$ cat config.mk
export PLATFORM = ihp-sg13g2
export DESIGN_NAME = melody_sequencer
export DESIGN_NICKNAME = d
export VERILOG_FILES = /design/src/rtl/melody_sequencer_pkg.sv /design/src/rtl/melody_rom.sv /design/src/rtl/melody_sequencer.sv
export SDC_FILE = /design/constraint.sdc
export NUM_CORES = 1
export LEC_CHECK = 0
export ABC_AREA = 1
export BUFFER_PORTS_ARGS = -buffer_cell sg13g2_buf_2
export CORE_UTILIZATION = 60
export DETAILED_ROUTE_END_ITERATION = 16
export GPL_ROUTABILITY_DRIVEN = 0
export PLACE_DENSITY = 0.91
export SYNTH_ARGS = -nofsm -noshare
export SYNTH_HDL_FRONTEND = slang
export SYNTH_HIERARCHICAL = 1
export SYNTH_SLANG_ARGS = --single-unit
$ cat constraint.sdc
create_clock -name CLK_IN -period 2.15 [get_ports CLK_IN]
set_input_delay 0.215 -clock CLK_IN [delete_from_list [all_inputs] [get_ports CLK_IN]]
set_output_delay 0.215 -clock CLK_IN [all_outputs]
set_load 0.005 [all_outputs]
$ cat src/rtl/melody_sequencer_pkg.sv
// Shared definitions for the melody sequencer: FSM states, pitch codes, ROM entry
// layout and the pitch-to-half-period table derived from the clock frequency.
package melody_sequencer_pkg;

    typedef enum logic [1:0] {ST_IDLE, ST_FETCH, ST_NOTE, ST_GAP} state_e;

    typedef struct packed {
        logic [3:0] pitch;
        logic [3:0] dur;
    } rom_entry_t;

    localparam logic [3:0] P_REST = 4'd0;
    localparam logic [3:0] P_C5   = 4'd1;
    localparam logic [3:0] P_D5   = 4'd3;
    localparam logic [3:0] P_E5   = 4'd5;
    localparam logic [3:0] P_F5   = 4'd6;
    localparam logic [3:0] P_G5   = 4'd8;
    localparam logic [3:0] P_A5   = 4'd10;
    localparam logic [3:0] P_B5   = 4'd12;
    localparam logic [3:0] P_C6   = 4'd13;
    localparam logic [3:0] P_D6   = 4'd14;
    localparam logic [3:0] P_E6   = 4'd15;

    typedef logic [15:0][23:0] hp_table_t;

    // Equal-tempered frequencies in millihertz, A4 = 440 Hz.
    function automatic longint pitch_mhz(int code);
        case (code)
            1:  return 64'd523251;
            2:  return 64'd554365;
            3:  return 64'd587330;
            4:  return 64'd622254;
            5:  return 64'd659255;
            6:  return 64'd698456;
            7:  return 64'd739989;
            8:  return 64'd783991;
            9:  return 64'd830609;
            10: return 64'd880000;
            11: return 64'd932328;
            12: return 64'd987767;
            13: return 64'd1046502;
            14: return 64'd1174659;
            15: return 64'd1318510;
            default: return 64'd0;
        endcase
    endfunction

    // round(clk/(2f)); entry 0 stays 0 so a rest reads back as silence.
    function automatic hp_table_t hp_table(longint clk_hz);
        hp_table_t t;
        longint    f;
        t = '0;
        for (int i = 1; i < 16; i++) begin
            f    = pitch_mhz(i);
            t[i] = 24'((clk_hz * 1000 + f) / (2 * f));
        end
        return t;
    endfunction

endpackage

$ cat src/rtl/melody_rom.sv
// 32x8 synchronous song ROM, one-cycle read latency. Entry = {pitch[3:0], dur[3:0]}.
module melody_rom
    import melody_sequencer_pkg::*;
(
    input  logic       clk_i,
    input  logic [4:0] addr_i,
    output logic [7:0] data_o
);

    logic [7:0] data_q;

    always_ff @(posedge clk_i) begin
        case (addr_i)
            5'd0:    data_q <= {P_A5,   4'd1};
            5'd1:    data_q <= {P_C5,   4'd2};
            5'd2:    data_q <= {P_REST, 4'd1};
            5'd3:    data_q <= {P_E6,   4'd0};
            5'd4:    data_q <= {P_G5,   4'd2};
            5'd5:    data_q <= {P_E5,   4'd2};
            5'd6:    data_q <= {P_C5,   4'd4};
            5'd7:    data_q <= {P_REST, 4'd2};
            5'd8:    data_q <= {P_D5,   4'd2};
            5'd9:    data_q <= {P_F5,   4'd2};
            5'd10:   data_q <= {P_A5,   4'd2};
            5'd11:   data_q <= {P_B5,   4'd2};
            5'd12:   data_q <= {P_C6,   4'd4};
            5'd13:   data_q <= {P_D6,   4'd2};
            5'd14:   data_q <= {P_C6,   4'd2};
            5'd15:   data_q <= {P_C6,   4'd8};
            default: data_q <= {P_REST, 4'd1};
        endcase
    end

    assign data_o = data_q;

endmodule

$ cat src/rtl/melody_sequencer.sv
// Steps through the song ROM and feeds half-period/enable to the buzzer tone stage.
// Define MELODY_LOOP_EN to repeat the song until STOP instead of a single pass.
module melody_sequencer
    import melody_sequencer_pkg::*;
#(
    parameter int CLK_HZ      = 12000000,
    parameter int TEMPO_TICKS = 750000,
    parameter int GAP_CYC     = 120000,
    parameter int SONG_LEN    = 16
)(
    input  logic        CLK_IN,
    input  logic        RST_N,
    input  logic        PLAY,
    input  logic        STOP,
    output logic [23:0] HALF_PERIOD,
    output logic        TONE_EN,
    output logic        BUSY,
    output logic [4:0]  NOTE_IDX,
    output logic        DONE
);

    localparam hp_table_t   HP_TAB   = hp_table(longint'(CLK_HZ));
    localparam logic [4:0]  LAST_IDX = 5'(SONG_LEN - 1);
    localparam logic [23:0] TEMPO    = 24'(TEMPO_TICKS);
    localparam logic [23:0] NOTE_SUB = 24'(GAP_CYC + 1);
    localparam logic [23:0] GAP_LOAD = 24'(GAP_CYC - 1);

    state_e      state_q;
    logic [23:0] timer_q;
    logic [23:0] hp_q;
    logic        tone_q;
    logic        busy_q;
    logic        done_q;
    logic [4:0]  idx_q;
    logic [4:0]  idx_d;

    logic [7:0]  rom_data;
    rom_entry_t  entry;
    logic [3:0]  dur_eff;
    logic [23:0] note_load;
    logic        timer_zero;
    logic        last_note;

    assign entry      = rom_entry_t'(rom_data);
    assign dur_eff    = (entry.dur == 4'd0) ? 4'd1 : entry.dur;
    assign note_load  = 24'(dur_eff) * TEMPO - NOTE_SUB;
    assign timer_zero = (timer_q == '0);
    assign last_note  = (idx_q == LAST_IDX);

    // The ROM is addressed with the next index so its output is valid during FETCH.
    always_comb begin
        idx_d = idx_q;
        if (state_q == ST_IDLE)
            idx_d = '0;
        else if (state_q == ST_GAP && timer_zero)
            idx_d = last_note ? 5'd0 : idx_q + 5'd1;
    end

    melody_rom u_rom (
        .clk_i  (CLK_IN),
        .addr_i (idx_d),
        .data_o (rom_data)
    );

    always_ff @(posedge CLK_IN) begin
        done_q <= 1'b0;
        if (!RST_N || (STOP && state_q != ST_IDLE)) begin
            state_q <= ST_IDLE;
            timer_q <= '0;
            hp_q    <= '0;
            tone_q  <= 1'b0;
            busy_q  <= 1'b0;
            idx_q   <= '0;
        end else begin
            idx_q <= idx_d;
            case (state_q)
                ST_IDLE: begin
                    if (PLAY && !STOP) begin
                        state_q <= ST_FETCH;
                        busy_q  <= 1'b1;
                    end
                end
                ST_FETCH: begin
                    state_q <= ST_NOTE;
                    timer_q <= note_load;
                    hp_q    <= HP_TAB[entry.pitch];
                    tone_q  <= (entry.pitch != P_REST);
                end
                ST_NOTE: begin
                    if (timer_zero) begin
                        state_q <= ST_GAP;
                        timer_q <= GAP_LOAD;
                        hp_q    <= '0;
                        tone_q  <= 1'b0;
                    end else begin
                        timer_q <= timer_q - 24'd1;
                    end
                end
                ST_GAP: begin
                    if (timer_zero) begin
                        if (!last_note) begin
                            state_q <= ST_FETCH;
                        end else begin
                            done_q <= 1'b1;
`ifdef MELODY_LOOP_EN
                            state_q <= ST_FETCH;
`else
                            state_q <= ST_IDLE;
                            busy_q  <= 1'b0;
`endif
                        end
                    end else begin
                        timer_q <= timer_q - 24'd1;
                    end
                end
                default: state_q <= ST_IDLE;
            endcase
        end
    end

    assign HALF_PERIOD = hp_q;
    assign TONE_EN     = tone_q;
    assign BUSY        = busy_q;
    assign NOTE_IDX    = idx_q;
    assign DONE        = done_q;

endmodule
* After elaboration in Yosys (flattened, before gate mapping)
Memories as Yosys holds them, arrays and structs flattened. A register that Yosys moved wholly into a read port is not among the register bits. Cells that the tools add are included.
Word-level totals: logic and storage cells 66, input port bits 4, bits in registers 58, bits in read-only memories 512, memories 2
Cells by class: bitwise logic cells 2, multiplexer cells 22, $mul 1, equality and inequality tests 9, reductions and logical operators 19, magnitude comparators 1, $add $sub $neg 3
Memories:
- (no name shown) | depth 16, bits a word 24, read ports 1, clocked after Yosys merged registers in 0, wr ports 0, line melody_sequencer.sv:86 | hp_q <= HP_TAB[entry.pitch];
- (no name shown) | depth 16, bits a word 8, read ports 1, clocked after Yosys merged registers in 1, wr ports 0, line melody_rom.sv:13 | case (addr_i)
Operators with widths (count):
- $mux 24 | 4
- $pmux 24 s3 | 1
- $pmux 24 s2 | 1
- $logic_not 24->1 | 1
- $sub 24x1->24 const B | 1
- $sub 24x17->24 const B | 1
- $mul 4x16->20 const B | 1
- $mux 5 | 3
- $ne 2x2->1 const B | 4
- $pmux 2 s4 | 1
- $mux 1 | 6
- $mux 2 | 3
- $reduce_bool 2->1 | 3
- $add 5x1->5 const B | 1
- $eq 5x4->1 const B | 1
- $lt 4x5->1 const B | 1
- $eq 2x2->1 const B | 2
- $logic_not 4->1 | 1
- $mux 4 | 1
- $pmux 1 s2 | 2
- $reduce_and 2->1 | 2
- $reduce_and 4->1 | 1
- $reduce_bool 4->1 | 1
- $logic_and 1x1->1 | 3
- 9 further kinds | 11

* Logic depth before layout (Yosys ltp)
Gate-level depths: netlist of the first run.
word-level depth 5, mapped depth 16

* Hierarchy
Netlist of the first run, hierarchy kept.
Modules (own cells, without submodules):
- melody_sequencer | instances 1, seq. area each 2351.5 µm², area an instance 6054.4 µm², cells each 494
- melody_rom | instances 1, seq. area each 391.9 µm², area an instance 760.2 µm², cells each 49

* Worst setup path after synthesis of the first run
Ideal clock, no wire load.
path type register -> register, start register timer_q[0], end register u_rom.data_q[5] (netlist: u_rom/data_o[5]), stages on the path, launching flop included 17, setup slack 0.430 ns, arrival 1.602 ns, library setup time 0.118 ns, clock period less this slack 1.720 ns, cells stage by stage dfrbpq_1 nor2_2 nand3_1 nor2b_2 buf_8 nand4_1 nor3_2 nor2_2 buf_4 nand2_1 nand2_1 buf_8 xnor2_1 nand2_2 nand2_2 nand2_2 nor2_2
On the way: word-level cells in the longest chain between the ends 4
RTL lines:
- from (decl) | line melody_sequencer.sv:29 | logic [23:0] timer_q;
- from (signal assigned) | line melody_sequencer.sv:85 | timer_q <= note_load;
- from (signal assigned) | line melody_sequencer.sv:96 | timer_q <= timer_q - 24'd1;
- from (signal assigned) | line melody_sequencer.sv:113 | timer_q <= timer_q - 24'd1;
- $logic_not 24->1 | line melody_sequencer.sv:47 | assign timer_zero = (timer_q == '0);
- $logic_and 1x1->1 | line melody_sequencer.sv:55 | else if (state_q == ST_GAP && timer_zero)
- $mux 5 | line melody_sequencer.sv:55
- $mux 5 | line melody_sequencer.sv:53 | if (state_q == ST_IDLE)
- net idx_d[0] | line melody_sequencer.sv:35 | logic [4:0] idx_d;
- to (decl) | line melody_rom.sv:10 | logic [7:0] data_q;
The timed path passes the listed nets, and every way through them passes these cells. A chain may end at the register's enable or synchronous reset.

* Worst setup path in the final report of the first run
start register timer_q[1], end register u_rom.data_q[3] (netlist: u_rom/data_o[3])
Same word-level chain as after synthesis.

==> summary.md, run 1 <==
| Metric | Value |
|---|---|
| Drt wl/cell | about 20 um |
| Most common cell on crit path | nor2_1 |
| Final setup vio count | 0 |
| Pins over their fanout limit | 0 |
| Multi-input logic area | between 3000 and 4000 um2 |
| Cts bufs inserted | 9 |
| Cell area after layout | 7512 um2 |
| Cell taking the most area after synthesis | dfrbpq_1 |
| DRC errors left | 0 |
| # nets final | 641 |
| Power Total | ~3.8 mW |
| Port-buffer cells | 25 |
| Clock tree buffer depth | 2 |
| Crit-path cells | nor2_2 -> nand3_1 -> nor2b_2 -> nand4_1 -> buf_4 -> nor2_1 -> nand3_1 -> nor2b_1 -> nor2_1 -> nor2_1 -> nand2_1 -> nor4_1 |
| Crit path capture type | flip-flop |
| Ys Warns | 4 |
| Slew HR | 0.8366 |
| Mapped cell area | 6815 um2 |
| Peak VDD IR | 0.004930 V |
| DRT iter0 DRCs | 326 |
| Status | complete, no violations |
| Synth-to-Final Area Change | 10.22% |
| Gr ovfl total | 0 |
| Storage element area | 2743 um2 |
| Avg Synthesized Cell Area | between 10 and 15 um2 |
| Row count | 27 |
| Root buffer cell | buf_4 |
| Antenna viol nets, final | 0 |
| CP max FO | 8 |
| Critical path's top delay family | simple AND/OR/NAND/NOR gates |
| Tapcells | 0 |
| Initial antenna violation count | 0 |
| Die Y | approximately 140 um |
| Buffers & Inverters on Critical Path | 1 |
| N_diodes | 0 |
| Post-synthesis sequential area ratio | 0.4026 |
| FMAX | 0.4964 GHz |
| Worst setup SP type | flip-flop |
| Clock Latency Late Sink | 240 ps |
| GRT Overall Usage | 0.08695 |
| Dpl hpwl | 9844 um |
| Drt pass-1 iters | 5 |
| Vias post-DR | 3,725 |
| Yosys reg bits | 56 |
| CP peak stage delay | roughly 260 ps |
| Core ar. | 10,830 um2 |
| CTS tree | done |
| H-Tree Depth | 3 |
| Slew at the pin with the worst max-slew slack | 409.7 ps |
| Distinct cells, synth | 29 |
| Final WL | 12,490 um |
| Critical Path RT | 2200 ps |
| Largest net degree at the start of global routing | 9 |
| Initial core utilization | 0.6295 |
| Final period utilization | 0.9369 |
| Crit path time final | 2014 ps |
| Most frequent cells in the layout | nand2_1 (98), nor2_1 (78), inv_1 (58) |
| Min-Delay Path Class | input pin to flip-flop |
| Die W | 141.6 um |
| Critical-path top delay cell | nor2_1 |
| Final worst clock skew | ~11 ps |
| Synth top area cells | dfrbpq_1 (40%), nand2_1 (11%), nor2_1 (8.4%) |
| Via density | roughly 6 |
| Die area | 20,040 um2 |
| CTS Hold Bufs | 0 |
| CP Data Arrival Time | 2060 ps |
| Global-route wire length before repair | around 21,000 um |
| Vias in the first global route | roughly 3,500 |
| Fill cell count | between 500 and 600 |
| Hold slack | roughly 190 ps |
| Number of I/O pins | 36 |
| Slew Viols, Final | 0 |
| Critical path type | flip-flop to flip-flop |
| PD cells | 504.1 nW/um2 |
| Commonest non-fill, non-tap cell in the layout | nand2_1 |
| Endpoints failing hold | 0 |
| Leakage | about 240 nW |
| Clock sink count | 56 |
| Layout cell share with drive strength beyond 1 | 0.08819 |
| Mapped Cells | between 500 and 600 |
| Final Util | 0.6938 |
| Flop2flop setup slack | between 100 and 150 ps |
| Synth top area share | 0.4026 |
| Max Cap Viol | 0 |
| Clock transition at path regs | 60 ps |
| Placed Instance Area | 7337 um2 |
[cells in the mapped netlist]
master and instances:
nand4_1 4, nor3_2 2, nand2_2 8, nor2_2 4, dfrbpq_1 56, a21o_1 5
inv_2 1, o21ai_1 45, nor4_1 1, nor2b_1 11, buf_4 2, nand3_1 22
tielo 1, nand2_1 99, nand3b_1 3, nand2b_1 9, inv_1 58, buf_8 5
nor3_1 20, xor2_1 1, a21oi_1 55, tiehi 2, buf_1 28, xnor2_1 9
a221oi_1 1, nor2b_2 4, a22oi_1 7, and2_1 1, nor2_1 79
[worst min-delay path, stage by stage]
cell and delay (ps):
buf_2 70, nand3_1 40, a21oi_1 60
[stage by stage]
stage / setup slack [ps] / setup TNS (ps) / cells
CTS: 127.7 / 0 / 631
detailed placement: 149.4 / 0 / 622
global route: -24.71 / -25.69 / 635
finish: 135.7 / 0 / 635
floorplan: 430.3 / 0 / 606
global placement: 244.9 / 0 / 622
[logic make-up (layout without fill, tap and decap cells)]
family                 after synthesis  in the layout  share of synthesized area
AND/OR/NAND/NOR                    267            267                     0.3184
XOR/XNOR                            10             10                    0.02130
other                                3             66                   0.003195
buffers and inverters               94            123                    0.09878
flip-flops                          56             56                     0.4026
AO/OA/AOI/OAI                      113            113                     0.1557
[layer usage]
| metal | wire length [um] | track usage |
|---|---|---|
| Metal2 | 6214 | 0.2287 |
| Metal3 | 5352 | 0.1304 |
| Metal4 | 844 | 0 |
| Metal5 | 78 | 0 |
[worst paths after layout]
kind / start / end / cells past startpoint
min reg2reg: timer_q[2]$_SDFFE_PP0P_ / timer_q[2]$_SDFFE_PP0P_ / 2
min: PLAY / BUSY$_SDFFE_PP0P_ / 3
max reg2reg: timer_q[1]$_SDFFE_PP0P_ / u_rom/data_o[3]$_SDFF_PP0_ / 12
max: timer_q[1]$_SDFFE_PP0P_ / u_rom/data_o[3]$_SDFF_PP0_ / 12
[area by class of cell]
| cell class | count | area share |
|---|---|---|
| multi-input combinational | 390 | 0.4505 |
| sequential | 56 | 0.3652 |
| tie | 66 | 0.06377 |
| timing repair buffer | 55 | 0.06014 |
| inverter | 59 | 0.04300 |
| clock buffer | 9 | 0.01739 |
[state kept, by name, summed over array words and instances, names as in the netlist]
| register | flops |
|---|---|
| u_rom/data_o | 8 |
| TONE_EN | 1 |
| timer_q | 24 |
| DONE | 1 |
| BUSY | 1 |
| NOTE_IDX | 5 |
| state_q | 2 |
| HALF_PERIOD | 14 |
[report_power, final]
| group | internal, mW | switching, mW |
|---|---|---|
| clock network | 0.155 | 0.222 |
| logic | 0.530 | 0.933 |
| registers | 1.81 | 0.135 |
[timing repair]
item | CTS | global route
resized for setup | 0 | 2
setup buffers | 0 | 4
endpoints found under the setup margin | 0 | 8
Power figures use the tool's default switching activity.
==> run 2: changes to the inputs <==
- SETUP_SLACK_MARGIN: default -> 0.4
==> run 2 against run 1 <==
Effect of this change:
- sequential power about the same
- clock power about the same
- non-clock buffer count up 27
- largest cell class unchanged
- register-to-register slack better by 230 ps
- clock skew up 0.97 ps
- highest routed layer unchanged
- via count up 6.8%
==> summary.md, run 2 (synthesis gave the netlist of run 1 again) <==
| Metric | Value |
|---|---|
| Peak VDD IR | between 0.005 and 0.006 V |
| CP Data Arrival Time | between 1500 and 2000 ps |
| Hold slack | 191.6 ps |
| Die W | 141.6 um |
| Slew at the pin with the worst max-slew slack | between 400 and 500 ps |
| Worst setup SP type | flip-flop |
| Final WL | 13,550 um |
| Drt wl/cell | 20.47 um |
| H-Tree Depth | 3 |
| Worst Hold Launch | PLAY |
| Row count | 27 |
| Gr ovfl total | 0 |
| Crit path time final | 1788 ps |
| Drt pass-1 iters | 5 |
| Pins over their fanout limit | 0 |
| Antenna viol nets, final | 0 |
| Initial antenna violation count | 0 |
| Leakage | between 200 and 250 nW |
| Initial core utilization | 0.6295 |
| Layout cell share with drive strength beyond 1 | 0.1193 |
| Clock tree buffer depth | 2 |
| Global-route wire length before repair | ~21,000 um |
| Clock sink count | 56 |
| Clock transition at path regs | 60 ps |
| DRT iter0 DRCs | 431 |
| Final period utilization | 0.8316 |
| R2r endpoint | u_rom/data_o[1]$_SDFF_PP0_ |
| Die Y | between 100 and 150 um |
| Final Util | 0.7193 |
| RSZ-0062 raised after global routing | true |
| CTS tree | done |
| PD cells | around 510 nW/um2 |
| Commonest non-fill, non-tap cell in the layout | nand2_1 |
| Endpoints failing hold | 0 |
| R2R depth | 15 |
| Number of I/O pins | 36 |
| Max Cap Viol | 0 |
| Largest Register | timer_q |
| DRC errors left | 0 |
| Vias in the first global route | 3,546 |
| Vias post-DR | ~4,000 |
| Flop2flop setup slack | between 300 and 400 ps |
| Critical Path RT | 2260 ps |
| Worst Hold Depth | 3 |
| Crit path capture type | flip-flop |
| Hold EP | BUSY$_SDFFE_PP0P_ |
| # nets final | 668 |
| Root buffer cell | buf_4 |
| Status | complete, no violations |
| Dpl hpwl | 9844 um |
| Core ar. | roughly 11,000 um2 |
| N_diodes | 0 |
| Sum Neg Setup Slack | 0 ps |
| CP max FO | 7 |
| Die area | 20,040 um2 |
| Synth-to-Final Area Change | 14.27% |
| FMAX | 0.5593 GHz |
| Via density | 6.008 |
| Port-buffer cells | 25 |
| GRT Overall Usage | 0.08807 |
| R2r startpoint | timer_q[1]$_SDFFE_PP0P_ |
| Largest net degree at the start of global routing | 9 |
| Clock Latency Late Sink | 240 ps |
| Slew Viols, Final | 0 |
| Final setup vio count | 0 |
| Critical path type | flip-flop to flip-flop |
| Final worst clock skew | 11.49 ps |
| Min-Delay Path Class | input pin to flip-flop |
| Most frequent cells in the layout | nand2_1 (94), nor2_1 (72), tiehi (56), inv_1 (56), a21oi_1 (54) |
| Slew HR | 0.8379 |
| Largest register FFs | 24 |
| Tapcells | 0 |
| Cts bufs inserted | 9 |
[run 2: cell types whose count changed in the layout (fill, tap and decap cells not counted), moves of 3 or more]
cell	previous run	this run
buf_1	29	53
nor2_1	78	72
nand2_1	98	94
dfrbpq_1	56	53
buf_2	25	29
nor2_2	5	11
dfrbpq_2	0	3
nand2_2	9	13
[run 2: where the power goes]
part | internal (mW) | switching (mW)
Sequential | 1.82 | 0.140
Clock | 0.155 | 0.222
Combinational | 0.604 | 1.02
[run 2: final cells by class]
class / count / area (um2)
inverters: 59 / 326.6
tie cells: 66 / 479.0
flip-flops and latches: 56 / 2749
fillers: 513 / 3039
multi-input cells: 390 / 3455
clock buffers: 9 / 130.6
repair buffers: 82 / 647.7
[run 2: repair_timing]
item                       CTS  global route
pin swaps                    4            21
hold buffers                 0             0
setup endpoints to repair   20            35
setup buffers                6            25
gates cloned                 0             0
resized for setup            6            19
[run 2: critical path, cell delays in order (launching register included)]
cell and delay [ps]:
dfrbpq_2 200, nor2_2 80, nand3_1 160, nor2b_2 80, nand4_1 120, buf_2 120, buf_2 80, nor2_2 80
nand3_1 130, nor2b_1 90, nor2_2 50, nor2_2 140, inv_1 100, nand2_2 70, nand2_1 70, a21oi_1 90
[run 2: per-stage QoR]
stage	cell area [um2]	instances	total power, mW	setup WS [ps]
final	7787	662	3.957	362.1
after CTS	7546	637	3.797	402.8
after floorplan	7272	606	3.107	430.3
after detailed placement	7337	622	3.387	149.4
after global placement	7337	622	3.324	244.9
after global routing	7787	662	4.190	254.0
[run 2: worst max-delay path by stage]
stage | start | end | slack (ps) | depth (start not counted)
after CTS | timer_q[11]$_SDFFE_PP0P_ | u_rom/data_o[0]$_SDFF_PP1_ | 400 | 13
after floorplan | timer_q[0]$_SDFFE_PP0P_ | u_rom/data_o[5]$_SDFF_PP0_ | 430 | 16
after detailed placement | timer_q[0]$_SDFFE_PP0P_ | u_rom/data_o[5]$_SDFF_PP0_ | 150 | 13
after global routing | timer_q[1]$_SDFFE_PP0P_ | u_rom/data_o[1]$_SDFF_PP0_ | 250 | 15
after global placement | timer_q[0]$_SDFFE_PP0P_ | u_rom/data_o[3]$_SDFF_PP0_ | 240 | 11
final | timer_q[1]$_SDFFE_PP0P_ | u_rom/data_o[1]$_SDFF_PP0_ | 360 | 15
[run 2: per-layer routing]
layer,track usage,routed length [um],vias up
Metal1,-,-,1950
Metal2,0.2329,6724,1775
Metal3,0.1312,5690,244
Metal4,0,1083,8
Metal5,0,52,-
==> run 3: changes to the inputs <==
- CORE_UTILIZATION: 60 -> 55
- PLACE_DENSITY: 0.91 -> 0.88
- clock period: 2.15 -> 1.6 ns (I/O delays scaled with it)
==> run 3 against run 2 <==
Effect of this change:
- the run now ends with negative setup slack unresolved
- clock-buffer cell count increased by 7
- sequential power increased by 36%
- via count increased by 15%
- cell area increased by 16%
- combinational power increased by 120%
- wire length increased by 37%
- global-route usage increased by 0.73 points
- cell count increased by 8.2%
- hold slack got worse by 19 ps
- first-iteration DRC count increased by 19%
- core utilization increased by 2.2 points
- clock power increased by 56%
==> summary.md, run 3 (synthesis gave the netlist of run 1 again) <==
| Metric | Value |
|---|---|
| Max Cap Viol | 0 |
| Hold slack | 172.4 ps |
| Initial antenna violation count | 0 |
| Crit-path cells | nor2_2 -> buf_1 -> buf_2 -> buf_1 -> buf_1 -> buf_1 -> buf_1 -> buf_1 -> buf_1 -> buf_1 -> buf_1 -> buf_1 -> buf_1 -> buf_1 -> buf_1 -> buf_1 -> buf_2 -> buf_2 -> nand2_2 -> o21ai_1 -> nand2_1 |
| Dpl hpwl | 10,630 um |
| Vias in the first global route | 4,039 |
| Antenna viol nets, final | 0 |
| Clock Latency Late Sink | 250 ps |
| Most frequent cells in the layout | buf_1 (74), nand2_1 (67), nor2_1 (57) |
| Port-buffer cells | 25 |
| # nets final | about 720 |
| Final worst clock skew | 12.95 ps |
| Final WL | 18,560 um |
| Peak VDD IR | around 0.013 V |
| Min-Delay Path Class | input pin to flip-flop |
| Slew HR | 0.8869 |
| Root buffer cell | buf_4 |
| Core ar. | around 12,000 um2 |
| CTS tree | done |
| Sum Neg Setup Slack | -2060 ps |
| DRT Metal2 WL | 8907 um |
| R2R depth | 21 |
| DRT iter0 DRCs | 515 |
| Failing checks | negative setup slack |
| Placed cell count | 641 |
| Worst setup SP type | flip-flop |
| Clock tree buffer depth | 2 |
| H-Tree Depth | 3 |
| Leakage | 263.7 nW |
| Critical Path RT | 1730 ps |
| Drt wl/cell | between 20 and 30 um |
| Die W | 146.3 um |
| CP peak stage delay | 200 ps |
| Layout cell share with drive strength beyond 1 | 0.2737 |
| Largest Register | timer_q |
| Largest net degree at the start of global routing | 9 |
| Via density | 6.405 |
| Commonest non-fill, non-tap cell in the layout | buf_1 |
| RSZ-0062 raised after global routing | true |
| Initial core utilization | 0.5607 |
| Clock sink count | 56 |
| Status | complete, but fails checks |
| Drt pass-1 iters | 5 |
| Gr ovfl total | 0 |
| Final period utilization | 1.158 |
| CP Data Arrival Time | 1980 ps |
| Fill cell count | a little over 500 |
| Final Non-Filler Cells | 716 |
| Slew at the pin with the worst max-slew slack | 283.7 ps |
| Worst Hold Depth | 3 |
| Critical-path top delay cell | dfrbpq_2 |
| Fin worst setup slack | -252.1 ps |
| Flop2flop setup slack | -250 ps |
| Row count | 29 |
| GRT Overall Usage | 0.09536 |
| DR WL Metal4 | 2874 um |
| Clock transition at path regs | roughly 50 ps |
| Synth-to-Final Area Change | 32.29% |
| Metal3 routed WL | 6769 um |
| Final setup vio count | 19 |
| PD cells | 757.1 nW/um2 |
| N_diodes | 0 |
| Number of I/O pins | 36 |
| Slew Viols, Final | 0 |
| Top sig layer | Metal5 |
| Vias post-DR | 4,586 |
| Die Y | 146.3 um |
| Critical path type | flip-flop to flip-flop |
| Crit path time final | 1852 ps |
| Endpoints failing hold | 0 |
| Cts bufs inserted | 9 |
| DRC errors left | 0 |
| Die area | 21,410 um2 |
| Global-route wire length before repair | approximately 24,000 um |
| Crit path capture type | flip-flop |
| FMAX | 0.5399 GHz |
| Power Total | 6.826 mW |
| Largest register FFs | 24 |
| Pins over their fanout limit | 0 |
| CP max FO | 2 |
| Tapcells | 0 |
| Most common cell on crit path | buf_1 |
[run 3: routing by layer]
layer   up-vias  GRT usage
Metal5        -          0
Metal2     2075     0.2503
Metal3      438     0.1352
Metal4        4    0.01188
Metal1     2069          -
[run 3: stage by stage]
stage / setup WS, ps / area (um2) / utilization
after global placement: -51.46 / 7610 / 0.6261
final: -252.1 / 9016 / 0.7418
after CTS: -19.49 / 8294 / 0.6823
after global routing: -376.1 / 9016 / 0.7418
after floorplan: -103.7 / 7381 / -
after detailed placement: -167.2 / 7610 / 0.6261
[run 3: final timing paths]
kind | from | end
worst min register to register | HALF_PERIOD[6]$_SDFFE_PP0P_ | HALF_PERIOD[6]$_SDFFE_PP0P_
worst max-delay path | timer_q[0]$_SDFFE_PP0P_ | timer_q[3]$_SDFFE_PP0P_
worst min-delay path | PLAY | BUSY$_SDFFE_PP0P_
worst max register to register | timer_q[0]$_SDFFE_PP0P_ | timer_q[3]$_SDFFE_PP0P_
[run 3: repair_timing]
item                       CTS  global route
setup endpoints to repair   55            56
pin swaps                   14            31
hold buffers                 0             0
cloned                       0             0
gates resized for setup     36            99
setup buffers               42            17
[run 3: layout make-up]
cell class | count | area [um2] | area share
Multi-Input combinational cell | 390 | 3827 | 0.4244
Clock buffer | 16 | 181.4 | 0.02012
Inverter | 59 | 341.1 | 0.03783
Timing Repair Buffer | 129 | 1433 | 0.1590
Sequential cell | 56 | 2754 | 0.3055
Tie cell | 66 | 479.0 | 0.05313
[run 3: where the power goes]
group	switching [mW]	total, mW	internal [mW]
clock	0.331	0.588	0.257
combinational	1.93	3.58	1.64
sequential	0.218	2.66	2.44
[run 3: worst max-delay path: cells and delay by family (launching register included)]
kind            cells  cell delay (ps)
buf+inv            17             1180
compound gates      1              150
flops               1              200
simple gates        3              200
